This run uses the IHP SG13G2 PDK with a modified .lib file. The gates' delay, capacitance and power values were changed, so the results differ from those of the original IHP SG13G2. The other PDK files (.lef, .gds, wire RC) are unchanged.

<file path="config.mk">
export PLATFORM = ihp-sg13g2
export DESIGN_NAME = imem_loader
export DESIGN_NICKNAME = d
export VERILOG_FILES = /design/src/rtl/imem_loader_pkg.sv /design/src/rtl/imem_loader.sv
export SDC_FILE = /design/constraint.sdc
export NUM_CORES = 1
export LEC_CHECK = 0
export BUFFER_PORTS_ARGS = -buffer_cell sg13g2_buf_4
export CORE_UTILIZATION = 25
export DETAILED_ROUTE_END_ITERATION = 8
export LIB_FILES = /design/modified/sg13g2_stdcell_typ_1p20V_25C.lib
export PLACE_DENSITY = 0.54
export SLEW_MARGIN = 15
export SYNTH_ARGS = -nofsm -noshare
export SYNTH_HDL_FRONTEND = slang
export SYNTH_SLANG_ARGS = --single-unit
</file>
<file path="constraint.sdc">
create_clock -name clk -period 1 [get_ports clk]
set_input_delay 0.2 -clock clk [delete_from_list [all_inputs] [get_ports clk]]
set_output_delay 0.2 -clock clk [all_outputs]
set_load 0.03 [all_outputs]
</file>
<file path="src/rtl/imem_loader_pkg.sv">
// Shared definitions for the instruction-memory boot loader: FSM states and frame constants.
package imem_loader_pkg;

   typedef enum logic [2:0] {
      ST_IDLE,
      ST_LEN_HI,
      ST_LEN_LO,
      ST_WORD,
      ST_WRITE,
      ST_CSUM,
      ST_DONE,
      ST_ERR
   } state_t;

   localparam int LEN_BYTES      = 2;
   localparam int BYTES_PER_WORD = 4;

   // States in which the loader consumes bytes from the host stream.
   function automatic logic takes_bytes(input state_t s);
      return (s == ST_LEN_HI) || (s == ST_LEN_LO) || (s == ST_WORD) || (s == ST_CSUM);
   endfunction

endpackage

</file>
<file path="src/rtl/imem_loader.sv">
// Boot-time loader: assembles a length-prefixed, checksummed byte stream into big-endian words,
// writes them to instruction memory and holds the CPU in reset until a good image is present.
import imem_loader_pkg::*;

module imem_loader #(
   parameter int unsigned DEPTH_WORDS = 256,
   parameter logic [31:0] BASE_ADDR   = 32'h0000_0000
) (
   input  logic        clk,
   input  logic        rst,
   input  logic        start,
   input  logic        byte_valid,
   input  logic [7:0]  byte_data,
   output logic        byte_ready,
   output logic        mem_wren,
   output logic [31:0] mem_addr,
   output logic [31:0] mem_wdata,
   output logic        cpu_hold,
   output logic        done,
   output logic        error
);

   state_t      state;
   state_t      state_next;
   logic [15:0] len;
   logic [15:0] idx;
   logic [7:0]  sum;
   logic [1:0]  byte_cnt;
   logic        accept;
   logic        load_start;
   logic [15:0] len_full;

   assign accept   = byte_valid && byte_ready;
   assign len_full = {len[15:8], byte_data};

   always_ff @(posedge clk or negedge rst) begin
      if (!rst) begin
         state <= ST_IDLE;
      end else begin
         state <= state_next;
      end
   end

   always_comb begin
      state_next = state;
      load_start = 1'b0;
      case (state)
         ST_IDLE, ST_DONE, ST_ERR: begin
            if (start) begin
               load_start = 1'b1;
               state_next = ST_LEN_HI;
            end
         end
         ST_LEN_HI: begin
            if (accept) state_next = ST_LEN_LO;
         end
         ST_LEN_LO: begin
            if (accept) begin
               if (32'(len_full) > DEPTH_WORDS) state_next = ST_ERR;
               else if (len_full == 16'd0)      state_next = ST_CSUM;
               else                             state_next = ST_WORD;
            end
         end
         ST_WORD: begin
            if (accept && (byte_cnt == 2'(BYTES_PER_WORD - 1))) state_next = ST_WRITE;
         end
         ST_WRITE: begin
            state_next = ((idx + 16'd1) == len) ? ST_CSUM : ST_WORD;
         end
         ST_CSUM: begin
            if (accept) state_next = (byte_data == sum) ? ST_DONE : ST_ERR;
         end
         default: state_next = ST_IDLE;
      endcase
   end

   // Outputs are registered from the next state so they line up with the state they describe.
   always_ff @(posedge clk or negedge rst) begin
      if (!rst) begin
         byte_ready <= 1'b0;
         mem_wren   <= 1'b0;
         mem_addr   <= BASE_ADDR;
         mem_wdata  <= 32'h0;
         cpu_hold   <= 1'b1;
         done       <= 1'b0;
         error      <= 1'b0;
         len        <= 16'h0;
         idx        <= 16'h0;
         sum        <= 8'h0;
         byte_cnt   <= 2'd0;
      end else begin
         byte_ready <= takes_bytes(state_next);
         mem_wren   <= (state_next == ST_WRITE);
         done       <= (state_next == ST_DONE);
         error      <= (state_next == ST_ERR);
         cpu_hold   <= (state_next != ST_DONE);
         if (load_start) begin
            sum      <= 8'h0;
            idx      <= 16'h0;
            byte_cnt <= 2'd0;
            mem_addr <= BASE_ADDR;
         end else begin
            if (accept) begin
               sum <= sum + byte_data;
               case (state)
                  ST_LEN_HI: len[15:8] <= byte_data;
                  ST_LEN_LO: len[7:0]  <= byte_data;
                  ST_WORD: begin
                     mem_wdata <= {mem_wdata[23:0], byte_data};
                     byte_cnt  <= byte_cnt + 2'd1;
                  end
                  default: ;
               endcase
            end
            // mem_addr already points at the word being written; advance it for the next one.
            if (state == ST_WRITE) begin
               idx      <= idx + 16'd1;
               mem_addr <= BASE_ADDR + {14'b0, idx + 16'd1, 2'b00};
            end
         end
      end
   end

endmodule
</file>
<file path="ihp-sg13g2_excerpts/config.mk">
# From ihp-sg13g2/config.mk (excerpt)
# The design's config.mk overrides what is set with ?=.
export DONT_USE_CELLS += \
sg13g2_lgcp_1 \
sg13g2_sighold \
sg13g2_slgcp_1 \
sg13g2_dfrbp_2
export IO_PLACER_V ?= Metal2
export IO_PLACER_H ?= Metal3
export CORE_MARGIN ?= 17.5
export PLACE_DENSITY ?= 0.65
export MIN_ROUTING_LAYER    ?= Metal2
export MAX_ROUTING_LAYER    ?= Metal5
</file>
<file path="ihp-sg13g2_excerpts/tech.lef">
# From ihp-sg13g2/lef/sg13g2_tech.lef (excerpt)
LAYER Metal2
  TYPE ROUTING ;
  DIRECTION VERTICAL ;
  PITCH 0.48 ;
  WIDTH 0.20 ;
END Metal2
LAYER Metal3
  TYPE ROUTING ;
  DIRECTION HORIZONTAL ;
  PITCH 0.42 ;
  WIDTH 0.20 ;
END Metal3
LAYER Metal4
  TYPE ROUTING ;
  DIRECTION VERTICAL ;
  PITCH 0.48 ;
  WIDTH 0.20 ;
END Metal4
LAYER Metal5
  TYPE ROUTING ;
  DIRECTION HORIZONTAL ;
  PITCH 0.42 ;
  WIDTH 0.20 ;
END Metal5
# From ihp-sg13g2/lef/sg13g2_stdcell.lef (excerpt)
SITE CoreSite
  CLASS CORE ;
  SIZE 0.48 BY 3.78 ;
END CoreSite
</file>
<file path="ihp-sg13g2_excerpts/setRC.tcl">
# From ihp-sg13g2/setRC.tcl (excerpt)
# Resistance in kohm and capacitance in pF, per um of wire. Final timing uses extracted values instead.
set_layer_rc -layer Metal2 -resistance 2.53519E-03 -capacitance 1.69121E-04
set_layer_rc -layer Metal3 -resistance 1.54329E-03 -capacitance 1.82832E-04
set_layer_rc -layer Metal4 -resistance 6.31424E-04 -capacitance 1.66454E-04
set_layer_rc -layer Metal5 -resistance 6.84051E-04 -capacitance 8.57431E-05
set_wire_rc -signal -resistance 2.07259E-03 -capacitance 1.73072E-04
set_wire_rc -clock -resistance 2.48603E-03 -capacitance 1.44812E-04
</file>
<file path="ihp-sg13g2_excerpts/modified/cells.lib">
/* modified .lib (not the original values) */
/* Excerpt of the modified library that the flow read. It holds, for a selection of cell families,
   the type with the most total area after synthesis of run 1. Some cells of the worst setup path
   after synthesis of run 1 are included. Some of that path's arcs have their delay table, with only
   the index points near the path's slews and loads. Where several tables fit an arc's edges, the
   slowest sets its delay; tables that set no delay on this path are left out. The other tables are
   samples, cut to their first index points. Other cells, attributes and tables are omitted. */
/* /design/modified/sg13g2_stdcell_typ_1p20V_25C.lib (modified) */
library (sg13g2_stdcell_typ_1p20V_25C) {
  delay_model : table_lookup;
  capacitive_load_unit (1,pf);
  leakage_power_unit : "1pW";
  time_unit : "1ns";
  voltage_unit : "1V";
  nom_voltage : 1.2;
  power_lut_template (POWER_7x7ds1) {
    variable_1 : input_transition_time;
    variable_2 : total_output_net_capacitance;
  }
  lu_table_template (TIMING_DELAY_7x7ds1) {
    variable_1 : input_net_transition;
    variable_2 : total_output_net_capacitance;
  }
  power_lut_template (passive_POWER_7x1ds1) {
    variable_1 : input_transition_time;
  }
  cell (sg13g2_a21o_1) {
    area : 12.7008;
    pin (X) {
      direction : "output";
      function : "((A1*A2)+B1)";
      timing () {
        related_pin : "A2";
        timing_sense : positive_unate;
        timing_type : combinational;
        when : "!B1";
        cell_rise (TIMING_DELAY_7x7ds1) {
          index_1 ("0.0186, 0.0966");
          index_2 ("0.001, 0.0234, 0.039");
          values ( \
            "0.0669058, 0.12267, 0.157355", \
            "0.0931497, 0.149248, 0.183931" \
          );
        }
      }
    }
    pin (A1) {
      direction : "input";
      capacitance : 0.00296216;
    }
    pin (A2) {
      direction : "input";
      capacitance : 0.00306;
    }
    pin (B1) {
      direction : "input";
      capacitance : 0.00286848;
    }
  }
  cell (sg13g2_a21oi_1) {
    area : 9.072;
    cell_leakage_power : 165.992;
    pin (Y) {
      direction : "output";
      function : "!((A1*A2)+B1)";
    }
    pin (A1) {
      direction : "input";
      capacitance : 0.00328517;
    }
    pin (A2) {
      direction : "input";
      capacitance : 0.00332394;
    }
    pin (B1) {
      direction : "input";
      capacitance : 0.00313734;
    }
  }
  cell (sg13g2_and3_1) {
    area : 12.7008;
    cell_leakage_power : 124.663;
    pin (X) {
      direction : "output";
      function : "(A*B*C)";
      timing () {
        related_pin : "C";
        timing_sense : positive_unate;
        timing_type : combinational;
        cell_rise (TIMING_DELAY_7x7ds1) {
          index_1 ("0.174, 0.3294");
          index_2 ("0.001, 0.0234");
          values ( \
            "0.132918, 0.200316", \
            "0.160498, 0.230495" \
          );
        }
      }
    }
    pin (A) {
      direction : "input";
      capacitance : 0.00248501;
    }
    pin (B) {
      direction : "input";
      capacitance : 0.00246412;
    }
    pin (C) {
      direction : "input";
      capacitance : 0.00247203;
    }
  }
  cell (sg13g2_buf_1) {
    area : 7.2576;
    cell_leakage_power : 173.198;
    pin (X) {
      direction : "output";
      function : "A";
    }
    pin (A) {
      direction : "input";
      capacitance : 0.00258026;
    }
  }
  cell (sg13g2_buf_4) {
    area : 14.5152;
    pin (X) {
      direction : "output";
      function : "A";
      timing () {
        related_pin : "A";
        timing_sense : positive_unate;
        timing_type : combinational;
        cell_rise (TIMING_DELAY_7x7ds1) {
          index_1 ("0.0186, 0.0966");
          index_2 ("0.001, 0.0936");
          values ( \
            "0.0403917, 0.083489", \
            "0.0641603, 0.107932" \
          );
        }
      }
    }
    pin (A) {
      direction : "input";
      capacitance : 0.00422045;
    }
  }
  cell (sg13g2_dfrbpq_1) {
    area : 48.9888;
    cell_leakage_power : 556.462;
    pin (Q) {
      direction : "output";
      function : "IQ";
      timing () {
        related_pin : "CLK";
        timing_sense : non_unate;
        timing_type : rising_edge;
        cell_rise (TIMING_DELAY_7x7ds1) {
          index_1 ("0.0186, 0.0966");
          index_2 ("0.0234, 0.039, 0.0648, 0.108");
          values ( \
            "0.155089, 0.18541, 0.235719, 0.319399", \
            "0.181791, 0.212194, 0.262252, 0.345987" \
          );
        }
      }
    }
    pin (CLK) {
      direction : "input";
      capacitance : 0.00365598;
      internal_power () {
        rise_power (passive_POWER_7x1ds1) {
          index_1 ("0.0186, 0.0966, 0.174");
          values ( \
            "0.00817463, 0.00788877, 0.00790831" \
          );
        }
      }
    }
    pin (D) {
      direction : "input";
      capacitance : 0.0018739;
    }
    pin (RESET_B) {
      direction : "input";
      capacitance : 0.00671439;
    }
    ff (IQ,IQN) {
      clear : "RESET_B'";
      clocked_on : "CLK";
      next_state : "D";
    }
  }
  cell (sg13g2_inv_1) {
    area : 5.4432;
    cell_leakage_power : 67.4134;
    pin (Y) {
      direction : "output";
      function : "!(A)";
      timing () {
        related_pin : "A";
        timing_sense : negative_unate;
        timing_type : combinational;
        cell_rise (TIMING_DELAY_7x7ds1) {
          index_1 ("0.0186, 0.0966");
          index_2 ("0.001, 0.0234, 0.039");
          values ( \
            "0.0121332, 0.0500892, 0.0756008", \
            "0.0235017, 0.0751536, 0.101682" \
          );
        }
      }
    }
    pin (A) {
      direction : "input";
      capacitance : 0.00298215;
    }
  }
  cell (sg13g2_mux2_1) {
    area : 18.144;
    cell_leakage_power : 248.802;
    pin (X) {
      direction : "output";
      function : "(!S*A0)+(S*A1)";
      internal_power () {
        related_pin : "S";
        rise_power (POWER_7x7ds1) {
          index_1 ("0.0186, 0.0966");
          index_2 ("0.001, 0.0234, 0.039");
          values ( \
            "0.00798756, 0.00832249, 0.00834669", \
            "0.00790718, 0.00822512, 0.00827651" \
          );
        }
      }
    }
    pin (A0) {
      direction : "input";
      capacitance : 0.0030308;
    }
    pin (A1) {
      direction : "input";
      capacitance : 0.00314422;
    }
    pin (S) {
      direction : "input";
      capacitance : 0.00550484;
    }
  }
  cell (sg13g2_mux2_2) {
    area : 19.9584;
    pin (X) {
      direction : "output";
      function : "(!S*A0)+(S*A1)";
      timing () {
        related_pin : "S";
        timing_sense : negative_unate;
        timing_type : combinational;
        when : "(A0 * !A1)";
        cell_fall (TIMING_DELAY_7x7ds1) {
          index_1 ("0.0186, 0.0966, 0.174");
          index_2 ("0.001, 0.0468");
          values ( \
            "0.103974, 0.15506", \
            "0.125656, 0.176906", \
            "0.139506, 0.190629" \
          );
        }
      }
    }
    pin (A0) {
      direction : "input";
      capacitance : 0.00302157;
    }
    pin (A1) {
      direction : "input";
      capacitance : 0.00313404;
    }
    pin (S) {
      direction : "input";
      capacitance : 0.00549598;
    }
  }
  cell (sg13g2_nand2_1) {
    area : 7.2576;
    cell_leakage_power : 82.0581;
    pin (Y) {
      direction : "output";
      function : "!(A*B)";
    }
    pin (A) {
      direction : "input";
      capacitance : 0.00303023;
    }
    pin (B) {
      direction : "input";
      capacitance : 0.00312703;
    }
  }
  cell (sg13g2_nand4_1) {
    area : 10.8864;
    pin (Y) {
      direction : "output";
      function : "!(A*B*C*D)";
      timing () {
        related_pin : "C";
        timing_sense : negative_unate;
        timing_type : combinational;
        cell_fall (TIMING_DELAY_7x7ds1) {
          index_1 ("0.0186, 0.0966, 0.174");
          index_2 ("0.001, 0.0234");
          values ( \
            "0.068895, 0.223689", \
            "0.0912108, 0.249779", \
            "0.106804, 0.272458" \
          );
        }
      }
    }
    pin (A) {
      direction : "input";
      capacitance : 0.00301458;
    }
    pin (B) {
      direction : "input";
      capacitance : 0.00316086;
    }
    pin (C) {
      direction : "input";
      capacitance : 0.00318052;
    }
    pin (D) {
      direction : "input";
      capacitance : 0.00314931;
    }
  }
  cell (sg13g2_nor2_1) {
    area : 7.2576;
    cell_leakage_power : 83.7527;
    pin (Y) {
      direction : "output";
      function : "!(A+B)";
    }
    pin (A) {
      direction : "input";
      capacitance : 0.00361841;
    }
    pin (B) {
      direction : "input";
      capacitance : 0.00347368;
    }
  }
  cell (sg13g2_nor4_2) {
    area : 21.7728;
    pin (Y) {
      direction : "output";
      function : "!(A+B+C+D)";
      timing () {
        related_pin : "B";
        timing_sense : negative_unate;
        timing_type : combinational;
        cell_rise (TIMING_DELAY_7x7ds1) {
          index_1 ("0.174, 0.3294");
          index_2 ("0.001, 0.0468, 0.078");
          values ( \
            "0.123076, 0.356188, 0.509965", \
            "0.141959, 0.389608, 0.544213" \
          );
        }
      }
    }
    pin (A) {
      direction : "input";
      capacitance : 0.00685307;
    }
    pin (B) {
      direction : "input";
      capacitance : 0.00680342;
    }
    pin (C) {
      direction : "input";
      capacitance : 0.00674975;
    }
    pin (D) {
      direction : "input";
      capacitance : 0.00658542;
    }
  }
  cell (sg13g2_o21ai_1) {
    area : 9.072;
    cell_leakage_power : 143.103;
    pin (Y) {
      direction : "output";
      function : "!((A1+A2)*B1)";
      timing () {
        related_pin : "A1";
        timing_sense : negative_unate;
        timing_type : combinational;
        cell_rise (TIMING_DELAY_7x7ds1) {
          index_1 ("0.0186, 0.0966, 0.174");
          index_2 ("0.001, 0.0234, 0.039");
          values ( \
            "0.0528048, 0.176665, 0.261477", \
            "0.0753252, 0.202265, 0.287301", \
            "0.0899684, 0.224174, 0.309521" \
          );
        }
      }
      internal_power () {
        related_pin : "B1";
        rise_power (POWER_7x7ds1) {
          index_1 ("0.0186, 0.0966, 0.174");
          index_2 ("0.001, 0.0234, 0.039");
          values ( \
            "0.00184697, 0.00240706, 0.00239875", \
            "0.00167971, 0.00214965, 0.00219215", \
            "0.00184142, 0.00199189, 0.0021406" \
          );
        }
      }
    }
    pin (A1) {
      direction : "input";
      capacitance : 0.00350641;
    }
    pin (A2) {
      direction : "input";
      capacitance : 0.00347422;
    }
    pin (B1) {
      direction : "input";
      capacitance : 0.00333802;
    }
  }
  cell (sg13g2_or2_1) {
    area : 9.072;
    cell_leakage_power : 97.6607;
    pin (X) {
      direction : "output";
      function : "(A+B)";
      timing () {
        related_pin : "A";
        timing_sense : positive_unate;
        timing_type : combinational;
        cell_rise (TIMING_DELAY_7x7ds1) {
          index_1 ("0.0186, 0.0966, 0.174");
          index_2 ("0.001, 0.0234, 0.039");
          values ( \
            "0.0377657, 0.0819685, 0.111069", \
            "0.0626654, 0.107219, 0.136354", \
            "0.078723, 0.123859, 0.152967" \
          );
        }
      }
    }
    pin (A) {
      direction : "input";
      capacitance : 0.002765;
    }
    pin (B) {
      direction : "input";
      capacitance : 0.00257277;
    }
  }
  cell (sg13g2_tielo) {
    area : 7.2576;
    cell_leakage_power : 56.1126;
    pin (L_LO) {
      direction : "output";
      function : "0";
    }
  }
  cell (sg13g2_xnor2_1) {
    area : 14.5152;
    cell_leakage_power : 167.5;
    pin (Y) {
      direction : "output";
      function : "!(A^B)";
      timing () {
        related_pin : "A";
        timing_sense : non_unate;
        timing_type : combinational;
        cell_rise (TIMING_DELAY_7x7ds1) {
          index_1 ("0.0186, 0.0966, 0.174");
          index_2 ("0.001, 0.0234");
          values ( \
            "0.0435169, 0.149132", \
            "0.0655502, 0.174866", \
            "0.0792378, 0.197094" \
          );
        }
      }
    }
    pin (A) {
      direction : "input";
      capacitance : 0.00657749;
    }
    pin (B) {
      direction : "input";
      capacitance : 0.00595332;
    }
  }
}
</file>
# results with the modified .lib
Use of the excerpt's cells after synthesis of run 1
{ "synth_cells_by_type": {"columns": ["cell_type", "count", "area_um2"], "rows": [
  ["dfrbpq_1", 82, 4017.1],
  ["mux2_1", 52, 943.5],
  ["o21ai_1", 37, 335.7],
  ["buf_1", 41, 297.6],
  ["xnor2_1", 20, 290.3],
  ["nor2_1", 38, 275.8],
  ["nand2_1", 27, 196.0],
  ["a21oi_1", 16, 145.2],
  ["and3_1", 6, 76.2],
  ["buf_4", 5, 72.6],
  ["or2_1", 8, 72.6],
  ["inv_1", 13, 70.8],
  ["nand4_1", 5, 54.4],
  ["a21o_1", 4, 50.8],
  ["nor4_2", 1, 21.8],
  ["mux2_2", 1, 20.0],
  ["tielo", 1, 7.3],
  ["types not in the excerpt (17)", 97, 1139.1],
  ["total", 454, 8086.5]
]} }

Slew, load and delay along the worst setup path after synthesis of run 1
OpenSTA, ideal clock, no wires.
{ "synth_launch": {"kind": "register to register", "launch_clk_at_ns": 0.0000} }
{ "synth_path_arcs": {"columns": ["cell_type", "arc", "edge_in_out", "input_slew_ns", "fanout", "load_pF", "arc_delay_ns", "t_out_ns"], "rows": [
  ["dfrbpq_1", "CLK->Q", "rise->rise", 0.0000, 2, 0.0399, 0.1808, 0.1808],
  ["buf_8", "A->X", "rise->rise", 0.1185, 7, 0.0231, 0.0624, 0.2432],
  ["nand4_1", "C->Y", "rise->fall", 0.0169, 3, 0.0174, 0.1818, 0.4250],
  ["nor4_2", "B->Y", "fall->rise", 0.2021, 7, 0.0216, 0.2328, 0.6578],
  ["and3_1", "C->X", "rise->rise", 0.2080, 1, 0.0044, 0.1493, 0.8071],
  ["buf_4", "A->X", "rise->rise", 0.0350, 5, 0.0190, 0.0538, 0.8609],
  ["mux2_2", "S->X", "rise->fall", 0.0210, 1, 0.0068, 0.1112, 0.9720],
  ["nor3_2", "B->Y", "fall->rise", 0.0278, 2, 0.0068, 0.0776, 1.0496],
  ["a21o_1", "A2->X", "rise->rise", 0.0688, 1, 0.0019, 0.0859, 1.1356]
]} }
{ "synth_path_end": {"arrival_ns": 1.1356, "required_ns": 0.9192, "slack_ns": -0.2164} }

# results with the modified .lib
==> results of run 1 <==
## power by group through the flow
stage	clock, mW	sequential [mW]	combinational, mW
after floorplan	0	5.97	2.44
after global placement	0	5.55	4.58
after detailed placement	0	5.57	4.64
after CTS	3.69	5.56	4.67
after global routing	3.85	5.71	5.05
final	3.62	5.53	4.64
## flip-flops by register name, indices dropped and copies added, names as in the netlist, 2 cells and up
signal and cells:
state 3, mem_addr 16, mem_wdata 32, byte_cnt 2, sum 8, len 16
## metrics by stage
stage               TNS (ps)  hold slack (ps)  total power [mW]
floorplan               -357              201              8.41
global placement        -152              211              10.1
detailed placement      -280              212              10.2
CTS                    -42.4              160              13.9
global route            -422              168              14.6
finish                 -88.1              168              13.8
## critical path, cell delays in order (launching register included)
cell and delay [ps]:
dfrbpq_2 140, nand3_1 140, nor3_1 110, o21ai_1 60, a221oi_1 120, nand4_1 140
buf_1 60, nor3_2 80, a21o_1 90
## layer usage
metal	GRT usage	share of wire	up-vias
Metal4	0	0.013	0
Metal3	0.0757	0.41	37
Metal2	0.126	0.58	1622
Metal5	0	0	-
Metal1	-	-	1944
## area by class of cell
cell class	instances	share of cell area
multi-input cells	306	0.335
repair buffers	185	0.175
clock buffers	31	0.0902
tie cells	16	0.0110
flip-flops and latches	82	0.382
inverters	13	0.00670
## cells by family (layout without fill, tap and decap cells)
logic type	Yosys count	in the layout	synth area share
DFF	82	82	0.497
and+or+nand+nor	149	149	0.166
xor gates and xnor gates	35	35	0.0628
muxes	53	53	0.119
other	1	16	0.000897
AOI/OAI and AO/OA	69	69	0.0837
buffers and inverters	65	229	0.0702
## worst paths after layout
kind	startpoint	slack [ps]	end
min in group clk	mem_wdata[28]	210	mem_wdata[28]
max reg2reg	mem_addr[4]	-40	state[2]
min	rst	170	len[9]
max	mem_addr[4]	-40	state[2]
min reg2reg	mem_wdata[28]	210	mem_wdata[28]
max in group asynchronous	rst	540	mem_addr[8]
## layout by cell type, fill, tap and decap left out, drive strengths merged, types with 11 or more instances in the layout
master / netlist / routed
a21oi: 16 / 16
buf: 52 / 216
dfrbpq: 82 / 82
inv: 13 / 13
mux2: 53 / 53
nand2: 28 / 28
nand2b: 11 / 11
nand3: 14 / 14
nor2: 39 / 39
o21ai: 37 / 37
tielo: 1 / 16
xnor2: 20 / 20
xor2: 15 / 15
## timing repair
item / in CTS / in global routing
pin swaps: 4 / 6
hold buffers: 0 / 0
setup endpoints to repair: 2 / 11
gates resized for setup: 2 / 8
setup buffers: 7 / 2
==> impl_metrics.json, run 1 <==
{
  "crit_required_ps": 1080,
  "p_per_area_mw_per_mm2": 1310,
  "crit_arrival_ps": 1120,
  "p_sw_frac": 0.333,
  "n_tap_cell": 0,
  "drv_fanout": 1,
  "drtPass1Iterations": 4,
  "yosysMostFrequentCell": "dfrbpq_1",
  "fmax_mhz": 958,
  "ys_ff_latch": 82,
  "grt_use_total": 0.0492,
  "routed-wl-metal4_um": 213,
  "clock-root-buffer": "buf_8",
  "cp-start-kind": "register",
  "syn_avg_cell_area_um2": 17.8,
  "cp_max_fo": 5,
  "cts_buffer_depth": 2,
  "cell_internal_pwr_mw": 9.20,
  "switchingPower_mw": 4.60,
  "slew_violations": 0,
  "dieArea_mm2": 0.0462,
  "seq_power_share": 0.401,
  "final_util": 0.331,
  "critical_path_class": "reg -> reg",
  "hold_class": "in -> async",
  "drt-metal2-wl_um": 9580,
  "multi_input_area_mm2": 0.00353,
  "vias": 3603,
  "overflow": 0,
  "num_rows": 47,
  "antenna_cells": 0,
  "max-vdd-ir-drop_mv": 27.1,
  "synth_cells": 454,
  "worstSetupEndpointType": "register",
  "synth_common_cells": "dfrbpq_1 (82), mux2_1 (52), buf_1 (41), nor2_1 (38), o21ai_1 (37)",
  "ioPinCount": 81,
  "register_area_mm2": 0.00403,
  "place_area_mm2": 0.00950,
  "cts_buffers": 17,
  "tritoncts": "built",
  "nFillCells": 2092,
  "rsz0062_at_grt": "true",
  "die_x_um": 215,
  "tightest_slew_ps": 171,
  "synth_top_flop_cell": "dfrbpq_1",
  "drt_iter0_drc": 148,
  "slew_headroom": 0.932,
  "ys_warn_count": 1,
  "synth_area_leader_cell": "dfrbpq_1",
  "final-hold-violation-count": 0,
  "finalSetupViolCount": 2,
  "core_mm2": 0.0319,
  "avgRoutedWirePerCell_um": 26.2,
  "netlist_top_cells_area": "dfrbpq_1 (50%), mux2_1 (12%), o21ai_1 (4.2%), buf_1 (3.7%), xnor2_1 (3.6%)",
  "vias_per_cell": 5.69,
  "antenna_found_initial": 0,
  "synth.distinct_cells": 34,
  "chipHeight_um": 215,
  "clkPwrFrac": 0.262,
  "wl_metal3_um": 6820,
  "layout.cells.non_filler": 633,
  "reg2regPathDepth": 8,
  "status": "finished with violations",
  "period_minus_slack_ps": 1040,
  "cap_violations": 0,
  "area_growth_pct": 30.6,
  "port_buffers": 64,
  "final_area_mm2": 0.0106,
  "seq_area_frac_synth": 0.497,
  "grt_pass1_vias": 3730,
  "start_util": 0.254,
  "ant_nets": 0,
  "yosysTopAreaCellShare": 0.497,
  "grt_pass1_wl_um": 25700,
  "cts_max_level": 4,
  "clock_sinks": 82,
  "combPwrFrac": 0.336,
  "clk_latency_ps": 170,
  "drive_gt1_frac": 0.202,
  "routabilityCongestion": 0.494,
  "worst_slack_ps": -44.1,
  "dpl_worst_slack_ps": -61.7,
  "power_leakage_nw": 1400,
  "grt_max_degree": 17,
  "clock_skew_ps": 15.5,
  "nets": 633,
  "layout_worst_path_cycle_share": 1.04,
  "drcViolationCount": 0,
  "violations": "max-fanout violations, negative setup slack",
  "drt_wl_total_um": 16600,
  "clkTransAtPathRegs_ps": 20,
  "placedCellCount": 594,
  "syn_area_mm2": 0.00809,
  "dp_hpwl_um": 13200
}
(Power assumes the default switching activity.)
==> run 2, diff against run 1 <==
--- a/config.mk
+++ b/config.mk
@@ -10,6 +10,7 @@
 export DETAILED_ROUTE_END_ITERATION = 8
 export LIB_FILES = /design/modified/sg13g2_stdcell_typ_1p20V_25C.lib
 export PLACE_DENSITY = 0.54
+export RECOVER_POWER = 25
 export SLEW_MARGIN = 15
 export SYNTH_ARGS = -nofsm -noshare
 export SYNTH_HDL_FRONTEND = slang
# results with the modified .lib
==> impl_metrics.json, run 2 (synthesis results as in run 1) <==
{
  "clock_sinks": 82,
  "n_tap_cell": 0,
  "clock-root-buffer": "buf_8",
  "fmax_mhz": 956,
  "period_minus_slack_ps": 1050,
  "ioPinCount": 81,
  "chipHeight_um": 215,
  "cap_violations": 0,
  "grt_pass1_vias": 3730,
  "hold_class": "reg -> reg",
  "cts_buffers": 17,
  "drv_fanout": 1,
  "largest_reg_flops": 32,
  "drive_gt1_frac": 0.197,
  "finalSetupViolCount": 2,
  "crit_chain": "nand3_1 > nor3_1 > o21ai_1 > a221oi_1 > nand4_1 > buf_1 > nor3_2 > a21o_1",
  "vias_per_cell": 5.68,
  "reg2reg_from": "mem_addr[4]",
  "slew_headroom": 0.932,
  "num_rows": 47,
  "reg2regPathDepth": 8,
  "max-vdd-ir-drop_mv": 27.1,
  "tightest_slew_ps": 171,
  "clk_latency_ps": 170,
  "placedCellCount": 594,
  "drcViolationCount": 0,
  "rsz0062_at_grt": "true",
  "crit_required_ps": 1080,
  "grt_use_total": 0.0492,
  "holdWs_ps": 213,
  "status": "finished with violations",
  "die_x_um": 215,
  "clkTransAtPathRegs_ps": 20,
  "cpPeakStageDelay_ps": 140,
  "final-hold-violation-count": 0,
  "drt_wl_total_um": 16600,
  "cp_max_fo": 5,
  "grt_max_degree": 17,
  "rrSetupSlack_ps": -50,
  "critical_path_class": "reg -> reg",
  "dp_hpwl_um": 13200,
  "vias": 3597,
  "cp-start-kind": "register",
  "power_leakage_nw": 1400,
  "p_per_area_mw_per_mm2": 1310,
  "drtPass1Iterations": 4,
  "worstSetupEndpointType": "register",
  "crit_start": "mem_addr[4]",
  "area_growth_pct": 30.4,
  "antenna_cells": 0,
  "tritoncts": "built",
  "cts_max_level": 4,
  "max_flop_register": "mem_wdata",
  "largest_registers": "mem_wdata (32), len (16), mem_addr (16)",
  "violations": "max-fanout violations, negative setup slack",
  "grt_pass1_wl_um": 25700,
  "critical_path.endpoint": "state[2]",
  "core_mm2": 0.0319,
  "cts_hold_buf": 0,
  "dieArea_mm2": 0.0462,
  "ant_nets": 0,
  "worst_slack_ps": -45.9,
  "r2r_end": "state[2]",
  "layout_worst_path_cycle_share": 1.05,
  "crit_path_top_delay_cell": "dfrbpq_2",
  "antenna_found_initial": 0,
  "nFillCells": 2093,
  "nets": 633,
  "clock_skew_ps": 15.5,
  "slew_violations": 0,
  "avgRoutedWirePerCell_um": 26.2,
  "drt_iter0_drc": 149,
  "start_util": 0.254,
  "port_buffers": 64,
  "layout.cells.non_filler": 633,
  "cts_buffer_depth": 2,
  "crit_arrival_ps": 1130,
  "final_common_cell": "buf_1",
  "routabilityCongestion": 0.494,
  "layout_common_cells": "buf_1 (110), buf_4 (78), dfrbpq_1 (74)",
  "overflow": 0
}
-- run 2: cell types whose count changed in the layout (fill, tap and decap cells not counted) --
cell / delta
buf_4: -1
buf_1: +3
buf_2: -2
-- run 2: area by class of cell --
type	count	area (um2)	area share
inverter	13	70.8	0.00671
timing repair buffer	185	1840	0.175
multi-input combinational	306	3530	0.335
clock buffer	31	953	0.0903
sequential	82	4030	0.382
tie	16	116	0.0110
-- run 2: per-stage QoR --
step / cell area, um2 / total power [mW] / utilization / setup TNS [ps] / worst slack (ps)
after floorplan: 8210 / 8.41 / - / -357 / -157
after global placement: 9500 / 10.1 / 0.298 / -152 / -49.1
after detailed placement: 9500 / 10.2 / 0.298 / -280 / -61.7
after CTS: 10500 / 13.9 / 0.329 / -42.4 / -23.0
after global routing: 10500 / 14.6 / 0.331 / -422 / -173
final: 10500 / 13.8 / 0.331 / -91.7 / -45.9
-- run 2: worst min path at each step --
stage | startpoint | to | slack [ps] | cells past startpoint
floorplan | len[6] | len[6] | 200 | 2
global placement | mem_wdata[28] | mem_wdata[28] | 210 | 1
detailed placement | mem_wdata[28] | mem_wdata[28] | 210 | 1
CTS | rst | len[9] | 160 | 1
global route | byte_data[5] | len[5] | 190 | 3
finish | mem_wdata[28] | mem_wdata[28] | 210 | 1
-- run 2: where the power goes --
group	internal [mW]	total (mW)	switching (mW)
registers	4.70	5.53	0.832
clock network	2.33	3.62	1.29
logic	2.16	4.64	2.48
total	9.19	13.8	4.60
-- run 2: worst max-delay path: cells and delay by family (launching register included) --
family | cells | cell delay [ps]
AND/OR/NAND/NOR | 4 | 470
flip-flops | 1 | 140
buffers and inverters | 1 | 60
AO/OA/AOI/OAI | 3 | 270
-- run 2: routing by layer --
metal,up-vias,GRT usage,routed length [um]
Metal4,0,0,201
Metal3,33,0.0757,6840
Metal5,-,0,0
Metal2,1620,0.126,9580
Metal1,1944,-,-
-- run 2: repair_timing --
item	CTS	global route
endpoints found under the hold margin	0	0
pin swaps	4	6
resized for setup	2	8
endpoints found under the setup margin	2	11
gates cloned	0	0
setup buffers	7	2
==> run 3, diff against run 2 <==
--- a/config.mk
+++ b/config.mk
@@ -5,11 +5,12 @@
 export SDC_FILE = /design/constraint.sdc
 export NUM_CORES = 1
 export LEC_CHECK = 0
+export ABC_AREA = 1
 export BUFFER_PORTS_ARGS = -buffer_cell sg13g2_buf_4
 export CORE_UTILIZATION = 25
 export DETAILED_ROUTE_END_ITERATION = 8
 export LIB_FILES = /design/modified/sg13g2_stdcell_typ_1p20V_25C.lib
-export PLACE_DENSITY = 0.54
+export PLACE_DENSITY = 0.55
 export RECOVER_POWER = 25
 export SLEW_MARGIN = 15
 export SYNTH_ARGS = -nofsm -noshare
# results with the modified .lib
==> impl_metrics.json, run 3 <==
{
  "grt_pass1_vias": 4128,
  "cp_max_fo": 4,
  "ys_warn_count": 1,
  "switchingPower_mw": 4.56,
  "synth_top_flop_cell": "dfrbpq_1",
  "power_leakage_nw": 1190,
  "dp_hpwl_um": 13000,
  "synth.distinct_cells": 25,
  "min_from": "byte_data[6]",
  "ioPinCount": 81,
  "crit_required_ps": 1080,
  "synth_area_leader_cell": "dfrbpq_1",
  "worst_slack_ps": -539,
  "setup_tns_ps": -3900,
  "slew_headroom": 0.931,
  "hold_depth": 3,
  "area_growth_pct": 44.1,
  "period_minus_slack_ps": 1540,
  "cts_max_level": 4,
  "drt_wl_total_um": 16400,
  "vias": 3881,
  "routabilityCongestion": 0.520,
  "reg2regPathDepth": 16,
  "rrSetupSlack_ps": -540,
  "drive_gt1_frac": 0.196,
  "holdPathEnd": "mem_wdata[6]",
  "netlist_top_cells_area": "dfrbpq_1 (55%), nand2_1 (9.6%), o21ai_1 (7.7%), inv_1 (4.4%), xnor2_1 (3.8%)",
  "cts_hold_buf": 0,
  "clkTransAtPathRegs_ps": 20,
  "ys_ff_latch": 82,
  "n_tap_cell": 0,
  "syn_avg_cell_area_um2": 15.3,
  "path_common_cell": "buf_2",
  "cell_internal_pwr_mw": 8.63,
  "synth_cells": 478,
  "num_rows": 44,
  "r2r_end": "error",
  "seq_area_frac_synth": 0.549,
  "crit_path_top_delay_cell": "dfrbpq_2",
  "port_buffers": 64,
  "violations": "max-fanout violations, negative setup slack",
  "cp-start-kind": "register",
  "clock-root-buffer": "buf_8",
  "syn_area_mm2": 0.00732,
  "max_flop_register": "mem_wdata",
  "drt_iter0_drc": 184,
  "grt_use_total": 0.0538,
  "max-vdd-ir-drop_mv": 12.8,
  "cts_buffers": 17,
  "p_per_area_mw_per_mm2": 1250,
  "clkPwrFrac": 0.278,
  "avgRoutedWirePerCell_um": 22.1,
  "ant_nets": 0,
  "final-hold-violation-count": 0,
  "crit_arrival_ps": 1620,
  "grt_max_degree": 17,
  "die_x_um": 206,
  "yosysMostFrequentCell": "nand2_1",
  "combPwrFrac": 0.330,
  "tightest_slew_ps": 174,
  "clock_sinks": 82,
  "yosysTopAreaCellShare": 0.549,
  "crit_cells": 16,
  "synth_common_cells": "nand2_1 (97), dfrbpq_1 (82), o21ai_1 (62), inv_1 (59), nor2_1 (37)",
  "finalSetupViolCount": 14,
  "largest_reg_flops": 32,
  "reg2reg_from": "mem_addr[2]",
  "dieArea_mm2": 0.0425,
  "drv_fanout": 1,
  "power_mw": 13.2,
  "layout_worst_path_cycle_share": 1.54,
  "clk_latency_ps": 170,
  "cpPeakStageDelay_ps": 140,
  "crit_chain": "nand3_1 > nor3_2 > nand4_1 > buf_2 > nor3_2 > nand3_1 > buf_2 > nor3_2 > buf_2 > xnor2_1 > xnor2_1 > nand3_1 > buf_2 > o21ai_1 > nand2_2 > nor2b_1",
  "nets": 741,
  "chipHeight_um": 206,
  "status": "finished with violations",
  "start_util": 0.258,
  "layout_common_cells": "buf_1 (158), nand2_1 (87), dfrbpq_1 (78)",
  "drcViolationCount": 0,
  "overflow": 0,
  "vias_per_cell": 5.24,
  "rsz0062_at_grt": "true",
  "seq_power_share": 0.392,
  "antenna_cells": 0,
  "drtPass1Iterations": 4,
  "largest_registers": "mem_wdata (32), len (16), mem_addr (16)",
  "antenna_found_initial": 0,
  "crit_family": "simple AND/OR/NAND/NOR gates",
  "worstSetupEndpointType": "register",
  "clock_skew_ps": 5.16,
  "core_mm2": 0.0284,
  "hold_class": "in -> reg",
  "grt_pass1_wl_um": 26200,
  "critical_path_class": "reg -> reg",
  "holdWs_ps": 170,
  "cts_buffer_depth": 2,
  "tritoncts": "built",
  "cap_violations": 0,
  "worst-path-buf-inv": 4,
  "slew_violations": 0,
  "fmax_mhz": 650,
  "p_sw_frac": 0.346,
  "final_common_cell": "buf_1"
}
run 3: changes by cell type after synthesis, moves of 11 or more:
cell	delta
nand2_1	+70
mux2_1	-51
inv_1	+46
o21ai_1	+25
buf_1	-14
a21oi_1	+11
run 3: cells by family after synthesis:
| group | after synthesis | share of synthesized area |
|---|---|---|
| and+or+nand+nor | 187 | 0.205 |
| AOI/OAI and AO/OA | 91 | 0.114 |
| buffers and inverters | 87 | 0.0716 |
| DFF | 82 | 0.549 |
| xor gates and xnor gates | 29 | 0.0575 |
| muxes | 1 | 0.00248 |
| other | 1 | 0.000991 |
run 3: what timing repair did:
| action | CTS | global route |
|---|---|---|
| pin swaps | 15 | 17 |
| resized for setup | 8 | 16 |
| setup buffers | 28 | 10 |
| endpoints found under the setup margin | 12 | 24 |
run 3: worst max path at each step:
stage | from | endpoint
after global routing | mem_addr[2] | cpu_hold
after CTS | mem_addr[3] | error
after detailed placement | mem_addr[2] | error
final | mem_addr[2] | error
after global placement | mem_addr[2] | done
after floorplan | mem_addr[2] | cpu_hold
run 3: stage by stage:
step                      instance area (um2)  instances   util  setup WS [ps]
after floorplan                          7460        493      -           -625
after global placement                   9370        689  0.330           -445
after detailed placement                 9370        689  0.330           -467
after CTS                               10500        742  0.370           -481
after global routing                    10600        741  0.371           -654
final                                   10600        741  0.371           -539
run 3: final cells by class:
type	count	area, um2
fillers	1843	17900
flip-flops and latches	82	4020
multi-input cells	308	2850
repair buffers	244	2280
clock buffers	31	953
inverters	60	330
tie cells	16	116
run 3: worst register-to-register path, delay by kind of cell (launching register included):
kind / cells / stage delay (ps)
AOI/OAI and AO/OA: 1 / 100
xor gates and xnor gates: 2 / 180
buffers and inverters: 4 / 250
DFF: 1 / 140
and+or+nand+nor: 9 / 780
run 3: power by group through the flow:
stage	combinational, mW	sequential, mW	clock [mW]
global placement	4.22	5.17	0
detailed placement	4.33	5.18	0
floorplan	1.82	5.71	0
global route	4.84	5.30	3.85
CTS	4.38	5.20	3.74
finish	4.36	5.17	3.66
run 3: routing by layer:
metal	track usage	routed length [um]	part of all wire
Metal2	0.131	8740	0.53
Metal3	0.0885	7410	0.45
Metal4	0	223	0.014
Metal5	0	0	0
